===== src/rtl/bist_pkg.sv =====
// Shared types and constants for the 3-bit LFSR/MISR built-in self-test controller.
package bist_pkg;

    localparam int W = 3;

    // Feedback taps select bits 3 and 1 into the new bit 1.
    localparam logic [W:1] LFSR_TAPS     = 3'b101;
    localparam logic [W:1] SEED_FALLBACK = 3'b001;

    typedef enum logic [2:0] {
        ST_IDLE  = 3'd0,
        ST_SEED  = 3'd1,
        ST_RUN   = 3'd2,
        ST_DRAIN = 3'd3,
        ST_DONE  = 3'd4
    } state_e;

    function automatic logic [W:1] lfsr_next(input logic [W:1] p);
        return {p[2], p[1], ^(p & LFSR_TAPS)};
    endfunction

endpackage


===== src/rtl/misr3.sv =====
// Three-bit multiple-input signature register compacting the circuit responses.
module misr3
    import bist_pkg::*;
(
    input  logic       clk,
    input  logic       clr,
    input  logic       en,
    input  logic [W:1] d,
    input  logic       clear,
    output logic [W:1] q
);

    logic [W:1] sig_q;
    logic [W:1] sig_d;

    assign sig_d = lfsr_next(sig_q) ^ d;

    always_ff @(posedge clk or posedge clr) begin
        if (clr) begin
            sig_q <= '0;
        end else if (clear) begin
            sig_q <= '0;
        end else if (en) begin
            sig_q <= sig_d;
        end
    end

    assign q = sig_q;

endmodule


===== src/rtl/bist_controller.sv =====
// BIST sequencer: seeds the LFSR, streams N_PATTERNS patterns, compacts responses, reports pass.
// States: IDLE wait | SEED load | RUN stream | DRAIN last response | DONE report.
module bist_controller
    import bist_pkg::*;
#(
    parameter int unsigned N_PATTERNS = 7,
    parameter logic [W:1]  SEED       = 3'b001,
    parameter logic [W:1]  GOLDEN_SIG = 3'b100
) (
    input  logic       clk,
    input  logic       clr,
    input  logic       start,
    input  logic       abort,
    output logic [W:1] pat_out,
    output logic       pat_valid,
    input  logic [W:1] dut_resp,
    output logic       busy,
    output logic       done,
    output logic       pass,
    output logic [W:1] signature
);

    localparam logic [W:1] SEED_INIT = (SEED == '0) ? SEED_FALLBACK : SEED;
    localparam logic [7:0] LAST_CNT  = 8'(N_PATTERNS - 1);

    state_e     state_q;
    logic [W:1] lfsr_q;
    logic [W:1] lfsr_d;
    logic [7:0] count_q;
    logic       pat_valid_q;
    logic       resp_valid_q;
    logic       busy_q;
    logic       done_q;
    logic       pass_q;
    logic [W:1] sig_q;
    logic [W:1] misr_q;
    logic       in_session;

    assign lfsr_d     = lfsr_next(lfsr_q);
    assign in_session = (state_q == ST_SEED) || (state_q == ST_RUN) || (state_q == ST_DRAIN);

    always_ff @(posedge clk or posedge clr) begin
        if (clr) begin
            state_q      <= ST_IDLE;
            lfsr_q       <= SEED_FALLBACK;
            count_q      <= '0;
            pat_valid_q  <= 1'b0;
            resp_valid_q <= 1'b0;
            busy_q       <= 1'b0;
            done_q       <= 1'b0;
            pass_q       <= 1'b0;
            sig_q        <= '0;
        end else begin
            resp_valid_q <= pat_valid_q;
            done_q       <= 1'b0;
            if (abort && in_session) begin
                state_q     <= ST_IDLE;
                pat_valid_q <= 1'b0;
                busy_q      <= 1'b0;
                pass_q      <= 1'b0;
            end else begin
                unique case (state_q)
                    ST_IDLE: begin
                        if (start && !abort) begin
                            state_q <= ST_SEED;
                            busy_q  <= 1'b1;
                        end
                    end
                    ST_SEED: begin
                        lfsr_q      <= SEED_INIT;
                        count_q     <= '0;
                        pass_q      <= 1'b0;
                        pat_valid_q <= 1'b1;
                        state_q     <= ST_RUN;
                    end
                    // The LFSR doubles as the pattern register, so it freezes on the last pattern.
                    ST_RUN: begin
                        if (count_q == LAST_CNT) begin
                            pat_valid_q <= 1'b0;
                            state_q     <= ST_DRAIN;
                        end else begin
                            lfsr_q  <= lfsr_d;
                            count_q <= count_q + 8'd1;
                        end
                    end
                    ST_DRAIN: begin
                        busy_q  <= 1'b0;
                        done_q  <= 1'b1;
                        state_q <= ST_DONE;
                    end
                    ST_DONE: begin
                        sig_q   <= misr_q;
                        pass_q  <= (misr_q == GOLDEN_SIG);
                        state_q <= ST_IDLE;
                    end
                    default: state_q <= ST_IDLE;
                endcase
            end
        end
    end

    misr3 u_misr (
        .clk   (clk),
        .clr   (clr),
        .en    (resp_valid_q),
        .d     (dut_resp),
        .clear (state_q == ST_SEED),
        .q     (misr_q)
    );

    assign pat_out   = lfsr_q;
    assign pat_valid = pat_valid_q;
    assign busy      = busy_q;
    assign done      = done_q;
    assign pass      = pass_q;
    assign signature = sig_q;

endmodule


===== config.mk =====
export PLATFORM = ihp-sg13g2
export DESIGN_NAME = bist_controller
export DESIGN_NICKNAME = d
export VERILOG_FILES = /design/src/rtl/bist_pkg.sv /design/src/rtl/misr3.sv /design/src/rtl/bist_controller.sv
export SDC_FILE = /design/constraint.sdc
export NUM_CORES = 1
export LEC_CHECK = 0
export BUFFER_PORTS_ARGS = -buffer_cell sg13g2_buf_2
export CAP_MARGIN = 20
export CORE_AREA = 20 20 83 86
export DETAILED_ROUTE_END_ITERATION = 8
export DIE_AREA = 0 0 103 106
export GPL_TIMING_DRIVEN = 0
export PLACE_DENSITY_LB_ADDON = 0.12
export RECOVER_POWER = 25
export SETUP_SLACK_MARGIN = 0.4
export SYNTH_ARGS = -nofsm -noshare
export SYNTH_HDL_FRONTEND = slang
export SYNTH_SLANG_ARGS = --single-unit

===== constraint.sdc =====
create_clock -name clk -period 1.75 [get_ports clk]
set_input_delay 0.175 -clock clk [delete_from_list [all_inputs] [get_ports clk]]
set_output_delay 0.175 -clock clk [all_outputs]
set_load 0.005 [all_outputs]

==> impl_metrics.toml, run 1 <==
[floorplan]
dieArea_um2 = 10900
top_level_ports = 17
well_tap_count = 0
die_w_um = 103
die_y_um = 106
core_um2 = 3770
start_util = 0.595
rows = 16

[clocking]
numCtsBuffers = 5
clockRootBuffer = "buf_2"
clk_pin_slew_worst_paths_ns = 0.08
cts_resized = 0
cts_setup_buffers = 0
cts_tree = "done"
cts.sinks = 25
htreeDepth = 2
postCtsHoldBufs = 0
clk_latency_ns = 0.21
ctsLongestPathBuffers = 2

[detailed_routing]
wl_metal2_um = 1920
drtPass1Iterations = 4
dr_wl_metal4_um = 20
drcViolationCount = 0
via_per_inst = 6.13
drt_iter0_drc = 54
ant_nets = 0
drt-total-wl_um = 3530
num_vias = 938
metal3_length_um = 1590
wire_per_inst_um = 23.1

[job]
cap_viol_max_count = 0

[placement]
dp_hpwl_um = 2690
finalWeightedCongestion = 0.492
placed_cell_area_um2 = 2450
io_buffers = 16
dp_slack_ns = 0.478

[power_and_ir_drop]
seqPwrFrac = 0.717
power.density_nw_per_um2 = 544
internal_power_uw = 1090
p_leak_uw = 0.0913
p_comb_frac = 0.150
switching_share = 0.200
peakVddDrop_uv = 3100
clockPowerShare = 0.134
p_switching_uw = 274

[sta]
drv_fanout = 0
setup_ws_ns = 0.484
clock_skew_ns = 0.00771
timing_max_transition_violations_final = 0
maxSlewHeadroom = 0.911
fin_crit_sh = 0.723
hold_viol_final = 0
fmax_ghz = 0.790
finalSetupViolCount = 0
rsz0062_at_grt = "no"
hold_ws_ns = 0.208
max_slew.worst_pin.slew_ns = 0.223
tns_ns = 0
min_period_ns = 1.27

[worst_setup_path]
arrival_ns = 1.35
crit_path_start_kind = "flop"
reg2reg_from = "state_q[0]$_DFFE_PP0P_"
crit_required_ns = 1.84
cp_max_fo = 8
rr_worst_depth = 6
rrSetupSlack_ns = 0.48
end_kind = "flop"
r2r_end = "count_q[7]$_DFFE_PP0P_"
cp-startpoint = "state_q[0]$_DFFE_PP0P_"
endpoint = "count_q[7]$_DFFE_PP0P_"
path_class = "flop to flop"

[final_layout]
fillers = 188
layout_common_cells = "dfrbpq_1, buf_2, nor2_1"
drive_gt1_frac = 0.196
fin_area_um2 = 2510
area_delta_synth_final_pct = 11.9
final_common_cell = "dfrbpq_1"
fin_nets = 159
antenna_cells = 0

[hold_path]
holdPathStages = 4
hold_path.class = "primary input to flop"

[global_routing]
grt_busiest_layer = "Metal2"
gr-total-overflow = 0
metal3_usage = 0.0767
grt_pass1_vias = 1001
grt_max_degree = 9
gr-usage-metal4 = 0
use_metal2 = 0.126
antenna_found_initial = 0
track_usage = 0.0487
grt_pass1_wl_um = 5720

[synth]
synth_top_area_frac = 0.545
synth_area_leaders = "dfrbpq_1, mux2_1, nor2_1"
syn-num-nets = 128
yosysTopAreaCell = "dfrbpq_1"
syn-mean-instance-area_um2 = 18.6
netlist_area_um2 = 2250
syn_inst = 121
ys_types = 29
yosysWarnings = 1
ys_ff_latch = 25
ys_seq_area_frac = 0.545

[outcome]
status = "finished, final reports clean"
routing by layer:
metal   up-vias  share of wire
Metal2      436           0.55
Metal1      493              -
Metal4        0         0.0057
Metal5        -              0
Metal3        9           0.45
flip-flops by register name, indices dropped and copies added (netlist names):
signal / cells
count_q: 8
pat_out: 3
signature: 3
state_q: 3
u_misr.q: 3
busy: 1
done: 1
pass: 1
pat_valid: 1
resp_valid_q: 1
cell usage after synthesis (all sizes together):
cell type  count
dfrbpq        25
nor2          17
o21ai         11
inv            7
mux2           7
nand2          7
a21oi          6
nand2b         5
buf            4
nand4          4
xnor2          4
xor2           4
nand3b         3
nor2b          3
nor3           3
and3           2
nand3          2
or3            2
a22oi          1
and2           1
nor4           1
or2            1
or4            1
critical path, cell delays in order (launching register included):
cell and delay, ns:
dfrbpq_1 0.23, buf_16 0.09, buf_1 0.14, nand2b_2 0.18, or4_1 0.28, or3_1 0.15
a21oi_1 0.07
per-stage QoR:
step / total power [uW] / std cells / utilization
finish: 1370 / 153 / 0.666
global route: 1430 / 153 / 0.666
CTS: 1380 / 153 / 0.665
detailed placement: 1200 / 145 / 0.649
global placement: 1190 / 137 / 0.634
floorplan: 1120 / 121 / -
cells by family after synthesis:
logic type      after synthesis  synth area share
xor+xnor                      8            0.0517
buf+inv                      11            0.0582
flops                        25             0.545
compound gates               18            0.0735
mux                           7            0.0565
simple gates                 52             0.215
worst min path at each step:
stage                               start  slack [ns]                     end
global route                        start        0.21  state_q[0]$_DFFE_PP0P_
floorplan           pat_valid$_DFFE_PP0P_        0.21  resp_valid_q$_DFF_PP0_
finish                              start        0.21  state_q[0]$_DFFE_PP0P_
global placement    pat_valid$_DFFE_PP0P_        0.21  resp_valid_q$_DFF_PP0_
CTS                                 start        0.20  state_q[0]$_DFFE_PP0P_
detailed placement  pat_valid$_DFFE_PP0P_        0.21  resp_valid_q$_DFF_PP0_
final cells by class:
class / count / area (um2) / area share
Multi-Input combinational cell: 85 / 891 / 0.355
Buffer: 4 / 92.5 / 0.0368
Sequential cell: 25 / 1220 / 0.487
Inverter: 7 / 38.1 / 0.0152
Clock inverter: 3 / 16.3 / 0.00650
Clock buffer: 5 / 45.4 / 0.0181
Timing Repair Buffer: 24 / 205 / 0.0816
power groups by stage:
| stage | logic, uW | registers, uW | clock network [uW] |
|---|---|---|---|
| after detailed placement | 205 | 998 | 0 |
| final | 205 | 980 | 183 |
| after global routing | 230 | 991 | 207 |
| after CTS | 207 | 981 | 187 |
| after floorplan | 133 | 982 | 0 |
| after global placement | 194 | 993 | 0 |
Note: power is estimated with default switching activity, not from simulation.
==> run 2: changes to the inputs <==
- CORE_AREA: 20 20 83 86 -> default
- CORE_MARGIN: default -> 20
- CORE_UTILIZATION: default -> 51
- DIE_AREA: 0 0 103 106 -> default
- clock period: 1.75 -> 1.1 ns (I/O delays scaled with it)
==> run 2 against run 1 <==
  * Clock-buffer cell count did not move
  * Hold slack got worse by 0.056 ns
  * Cell area increased by 16%
  * First-iteration DRC count is 20% higher
  * Sequential share of layout area down 6.3 points
  * Final cell count up 15%
  * Routed wire length rose by 12%
  * Via count is 9.3% higher
  * Utilization up 6.5 points
  * Global-route usage is 0.25 points higher
  * Die area rose by 3.6%
  * Critical path type unchanged
  * Largest power group unchanged
==> impl_metrics.toml, run 2 (same netlist as run 1, synthesis figures left out) <==
[worst_setup_path]
rr_worst_depth = 6
crit_path_max_incr_delay_ns = 0.26
crit_required_ns = 1.21
arrival_ns = 1.18
crit_path_start_kind = "flop"
crit_top_cell = "buf_16"
slowest_stage = "or4_1"
path_buf_inv = 2
end_kind = "flop"
crit_chain = "buf_16 > buf_16 > nand2b_2 > or4_1 > or3_1 > a21oi_2"
crit_family = "simple AND/OR/NAND/NOR gates"
path_depth = 6
path_class = "flop to flop"
cp_max_fo = 5

[detailed_routing]
dr_wl_metal4_um = 64
num_vias = 1025
ant_nets = 0
wl_metal2_um = 2200
wire_per_inst_um = 22.5
drcViolationCount = 0
metal3_length_um = 1710
drt-total-wl_um = 3970
drtPass1Iterations = 4
drt_iter0_drc = 65
via_per_inst = 5.82

[final_layout]
drive_gt1_frac = 0.313
fin_area_um2 = 2910
final_common_cell = "buf_2"
layout_common_cells = "buf_2, buf_1, dfrbpq_1"
fin_cells = 176
fin_nets = 182
area_delta_synth_final_pct = 29.5
final_util = 0.731
antenna_cells = 0
fillers = 178
largest_register = "count_q"
largest_reg_flops = 8

[power_and_ir_drop]
power.density_nw_per_um2 = 773
p_leak_uw = 0.0887
peakVddDrop_uv = 4730
total_power_uw = 2250

[sta]
timing_max_transition_violations_final = 0
min_period_ns = 1.08
max_slew.worst_pin.slew_ns = 0.243
rsz0062_at_grt = "yes"
maxSlewHeadroom = 0.903
fmax_ghz = 0.929
clock_skew_ns = 0.0114
finalSetupViolCount = 0
tns_ns = 0
drv_fanout = 0
hold_viol_final = 0
fin_crit_sh = 0.979

[floorplan]
core_um2 = 3980
top_level_ports = 17
well_tap_count = 0
rows = 16
dieArea_um2 = 11300
start_util = 0.565
die_y_um = 106
die_w_um = 106

[clocking]
ctsLongestPathBuffers = 2
postCtsHoldBufs = 0
numCtsBuffers = 5
clk_latency_ns = 0.22
clk_pin_slew_worst_paths_ns = 0.08
clockRootBuffer = "buf_2"
cts.sinks = 25
cts_tree = "done"
htreeDepth = 2

[global_routing]
grt_pass1_vias = 956
grt_pass1_wl_um = 6050
track_usage = 0.0513
gr-total-overflow = 0
grt_max_degree = 9
antenna_found_initial = 0

[placement]
finalWeightedCongestion = 0.483
dp_cells = 145
io_buffers = 16
dp_hpwl_um = 2710
placed_cell_area_um2 = 2490

[outcome]
status = "finished, final reports clean"

[job]
cap_viol_max_count = 0

[hold_path]
hold_path.class = "primary input to flop"
holdPathStages = 4
run 2: changes by cell type in the layout (fill, tap and decap cells not counted), moves of 3 or more:
cell	before	now
buf_8	1	6
nor2_2	1	4
dfrbpq_2	0	5
nor2_1	16	13
dfrbpq_1	25	20
buf_1	7	22
run 2: cell type report:
type | count | area, um2 | area share
Buffer | 4 | 116 | 0.0399
Inverter | 7 | 41.7 | 0.0143
Sequential cell | 25 | 1230 | 0.424
Clock inverter | 3 | 16.3 | 0.00561
Timing Repair Buffer | 47 | 508 | 0.175
Multi-Input combinational cell | 85 | 947 | 0.326
Clock buffer | 5 | 45.4 | 0.0156
run 2: per-layer routing:
layer   up-vias  GRT usage  part of all wire
Metal1      545          -                 -
Metal2      466      0.137              0.55
Metal3       14     0.0760              0.43
Metal4        0          0             0.016
Metal5        -          0                 0
run 2: final timing paths:
kind / from / endpoint / slack (ns)
max: state_q[0]$_DFFE_PP0P_ / count_q[6]$_DFFE_PP0P_ / 0.02
min in group asynchronous: clr / pat_valid$_DFFE_PP0P_ / 0.26
min reg2reg: pat_valid$_DFFE_PP0P_ / resp_valid_q$_DFF_PP0_ / 0.25
max in group asynchronous: clr / pass$_DFFE_PP0P_ / 0.53
max reg2reg: state_q[0]$_DFFE_PP0P_ / count_q[6]$_DFFE_PP0P_ / 0.02
min: start / state_q[0]$_DFFE_PP0P_ / 0.15
run 2: repair_timing:
item	CTS	global route
gates resized for setup	18	12
setup buffers	15	8
pin swaps	8	12
setup endpoints to repair	23	25
run 2: where the power goes:
group,total [uW],internal [uW],switching [uW]
clock network,297,99.7,198
registers,1570,1460,110
logic,382,229,153
total,2250,1790,461
run 2: per-stage QoR:
stage	setup WS, ns	hold WS, ns
after CTS	0.0135	0.138
after global routing	-0.0403	0.133
final	0.0236	0.151
after detailed placement	-0.185	0.235
after floorplan	0.169	0.211
after global placement	0.105	0.223
run 2: tightest hold or removal path: stages:
cell    delay [ns]
buf_2         0.06
inv_1         0.04
mux2_1        0.11
nor3_2        0.03
==> run 3: changes to the inputs <==
- ABC_CLOCK_PERIOD_IN_PS: default -> 1100
- SYNTH_HIERARCHICAL: default -> 1
==> run 3 against run 2 <==
  * The flow now finishes with violations (negative setup slack)
  * Global-route usage up 0.75 points
  * Synthesized area up 1.6%
  * Via count up 18%
  * Utilization up 11 points
  * Critical path type unchanged
  * Critical endpoint is now pat_out[1]$_DFFE_PP1P_
  * Largest power group unchanged
  * Highest routed layer is now Metal5
==> impl_metrics.toml, run 3 <==
[final_layout]
final_common_cell = "buf_1"
antenna_cells = 0
fin_nets = 202
area_delta_synth_final_pct = 47.9
largest_register = "count_q"
largest_reg_flops = 8
fillers = 128
layout_common_cells = "buf_1, buf_2, dfrbpq_1"
drive_gt1_frac = 0.378

[worst_setup_path]
crit_top_cell = "buf_1"
reg2reg_from = "state_q[2]$_DFFE_PP0P_"
end_kind = "flop"
crit_chain = "buf_8 > buf_16 > or2_1 > buf_8 > nor3_2 > buf_1 > buf_1 > buf_1 > nor2_2 > mux2_1"
cp_max_fo = 2
cp-startpoint = "state_q[2]$_DFFE_PP0P_"
rr_worst_depth = 10
crit_path_max_incr_delay_ns = 0.20
crit_required_ns = 1.20
path_class = "flop to flop"
crit_path_start_kind = "flop"
arrival_ns = 1.23
slowest_stage = "dfrbpq_1"

[floorplan]
die_w_um = 107
rows = 16
core_um2 = 4040
well_tap_count = 0
start_util = 0.566
dieArea_um2 = 11400
top_level_ports = 17
die_y_um = 107

[sta]
rsz0062_at_grt = "yes"
max_slew.worst_pin.slew_ns = 0.250
drv_fanout = 0
maxSlewHeadroom = 0.900
fin_crit_sh = 1.03
timing_max_transition_violations_final = 0
clock_skew_ns = 0.00905
finalSetupViolCount = 3
setup_ws_ns = -0.0311
hold_ws_ns = 0.0928
fmax_ghz = 0.884
min_period_ns = 1.13
hold_viol_final = 0

[power_and_ir_drop]
p_switching_uw = 508
peakVddDrop_uv = 6600
total_power_uw = 2350
p_leak_uw = 0.0788
switching_share = 0.216
clockPowerShare = 0.127
p_comb_frac = 0.203
seqPwrFrac = 0.670
power.density_nw_per_um2 = 697
internal_power_uw = 1850

[outcome]
violations = "negative setup slack"
status = "finished with violations"

[synth]
synth_area_leaders = "dfrbpq_1, mux2_1, nor2_1"
syn-mean-instance-area_um2 = 18.4
yosysWarnings = 4
ys_types = 26
synthTopCellsByCount = "dfrbpq_1, nor2_1, inv_1, mux2_1, nor2b_1"
synth_most_common_cell = "dfrbpq_1"
yosysTopAreaCell = "dfrbpq_1"
synth_top_area_frac = 0.537
ys_ff_latch = 25
netlist_area_um2 = 2280
ys_seq_area_frac = 0.537
syn-num-nets = 131
synth_ff_type = "dfrbpq_1"
syn_inst = 124

[job]
cap_viol_max_count = 0

[detailed_routing]
via_per_inst = 6.18
drt-total-wl_um = 5260
drtPass1Iterations = 4
drt_iter0_drc = 131
wire_per_inst_um = 26.8
ant_nets = 0
num_vias = 1211
drcViolationCount = 0

[hold_path]
hold_path.class = "primary input to flop"
holdPathStages = 3
min_from = "start"

[global_routing]
grt_max_degree = 9
track_usage = 0.0587
antenna_found_initial = 0
grt_pass1_vias = 1130
gr-total-overflow = 0
grt_pass1_wl_um = 7160

[clocking]
clk_latency_ns = 0.21
ctsLongestPathBuffers = 2
postCtsHoldBufs = 0
clk_pin_slew_worst_paths_ns = 0.07
clockRootBuffer = "buf_2"
htreeDepth = 2
cts_tree = "done"
cts.sinks = 25
numCtsBuffers = 5

[placement]
dp_hpwl_um = 2700
finalWeightedCongestion = 0.453
dp_slack_ns = -0.174
io_buffers = 16
## run 3: cell count changes after synthesis, moves of 2 or more
cell,delta
or3_1,-2
nor2b_1,+6
nand3_1,+2
nor4_1,+3
o21ai_1,-5
buf_8,+2
nand2_1,-2
a21oi_1,-2
## run 3: final cells by class
class | count | area (um2) | share of cell area
clock buffer | 5 | 45.4 | 0.0134
inverter | 8 | 45.4 | 0.0134
timing repair buffer | 64 | 884 | 0.262
clock inverter | 3 | 16.3 | 0.00484
buffer | 5 | 118 | 0.0349
multi-input combinational | 86 | 1030 | 0.305
sequential | 25 | 1240 | 0.366
## run 3: worst paths after layout
kind	endpoint	slack [ns]
max in group asynchronous	busy$_DFFE_PP0P_	0.50
hold reg to reg	resp_valid_q$_DFF_PP0_	0.25
setup reg to reg	pat_out[1]$_DFFE_PP1P_	-0.03
hold / removal	busy$_DFFE_PP0P_	0.09
setup / recovery	pat_out[1]$_DFFE_PP1P_	-0.03
min in group asynchronous	u_misr/q[1]$_DFFE_PP0P_	0.17
## run 3: kinds of logic after synthesis
kind of cell              synth area share
and+or+nand+nor                      0.235
DFF                                  0.537
buffers and inverters               0.0628
AOI/OAI and AO/OA                   0.0509
xor gates and xnor gates            0.0509
muxes                               0.0636
## run 3: critical path: cells and delay by family (launching register included)
family	cells	cell delay, ns
flip-flops	1	0.20
buffers and inverters	6	0.46
AND/OR/NAND/NOR	3	0.25
multiplexers	1	0.11
## run 3: routing by layer
layer	vias up	global-route usage	wire, um
Metal1	582	-	-
Metal2	581	0.157	2860
Metal3	44	0.0800	2100
Metal4	4	0.00911	290
Metal5	-	0	10
## run 3: repair_timing
item                       4_1_cts  5_1_grt
cloned                           0        0
gates resized for setup         43       16
setup endpoints to repair       24       25
setup buffers                   27       13
pin swaps                       15       23
## run 3: power groups by stage
stage               sequential (uW)  combinational [uW]  clock, uW
floorplan                      1560                 229          0
global placement               1580                 330          0
detailed placement             1580                 344          0
CTS                            1560                 428        301
global route                   1600                 521        336
finish                         1580                 477        299
## run 3: metrics by stage
stage	std cells	area, um2	setup TNS [ns]	util
after floorplan	124	2300	0	-
after global placement	140	2440	0	0.606
after detailed placement	148	2500	-0.962	0.620
after CTS	183	3130	-0.0345	0.776
after global routing	196	3380	-0.477	0.837
final	196	3380	-0.0540	0.837
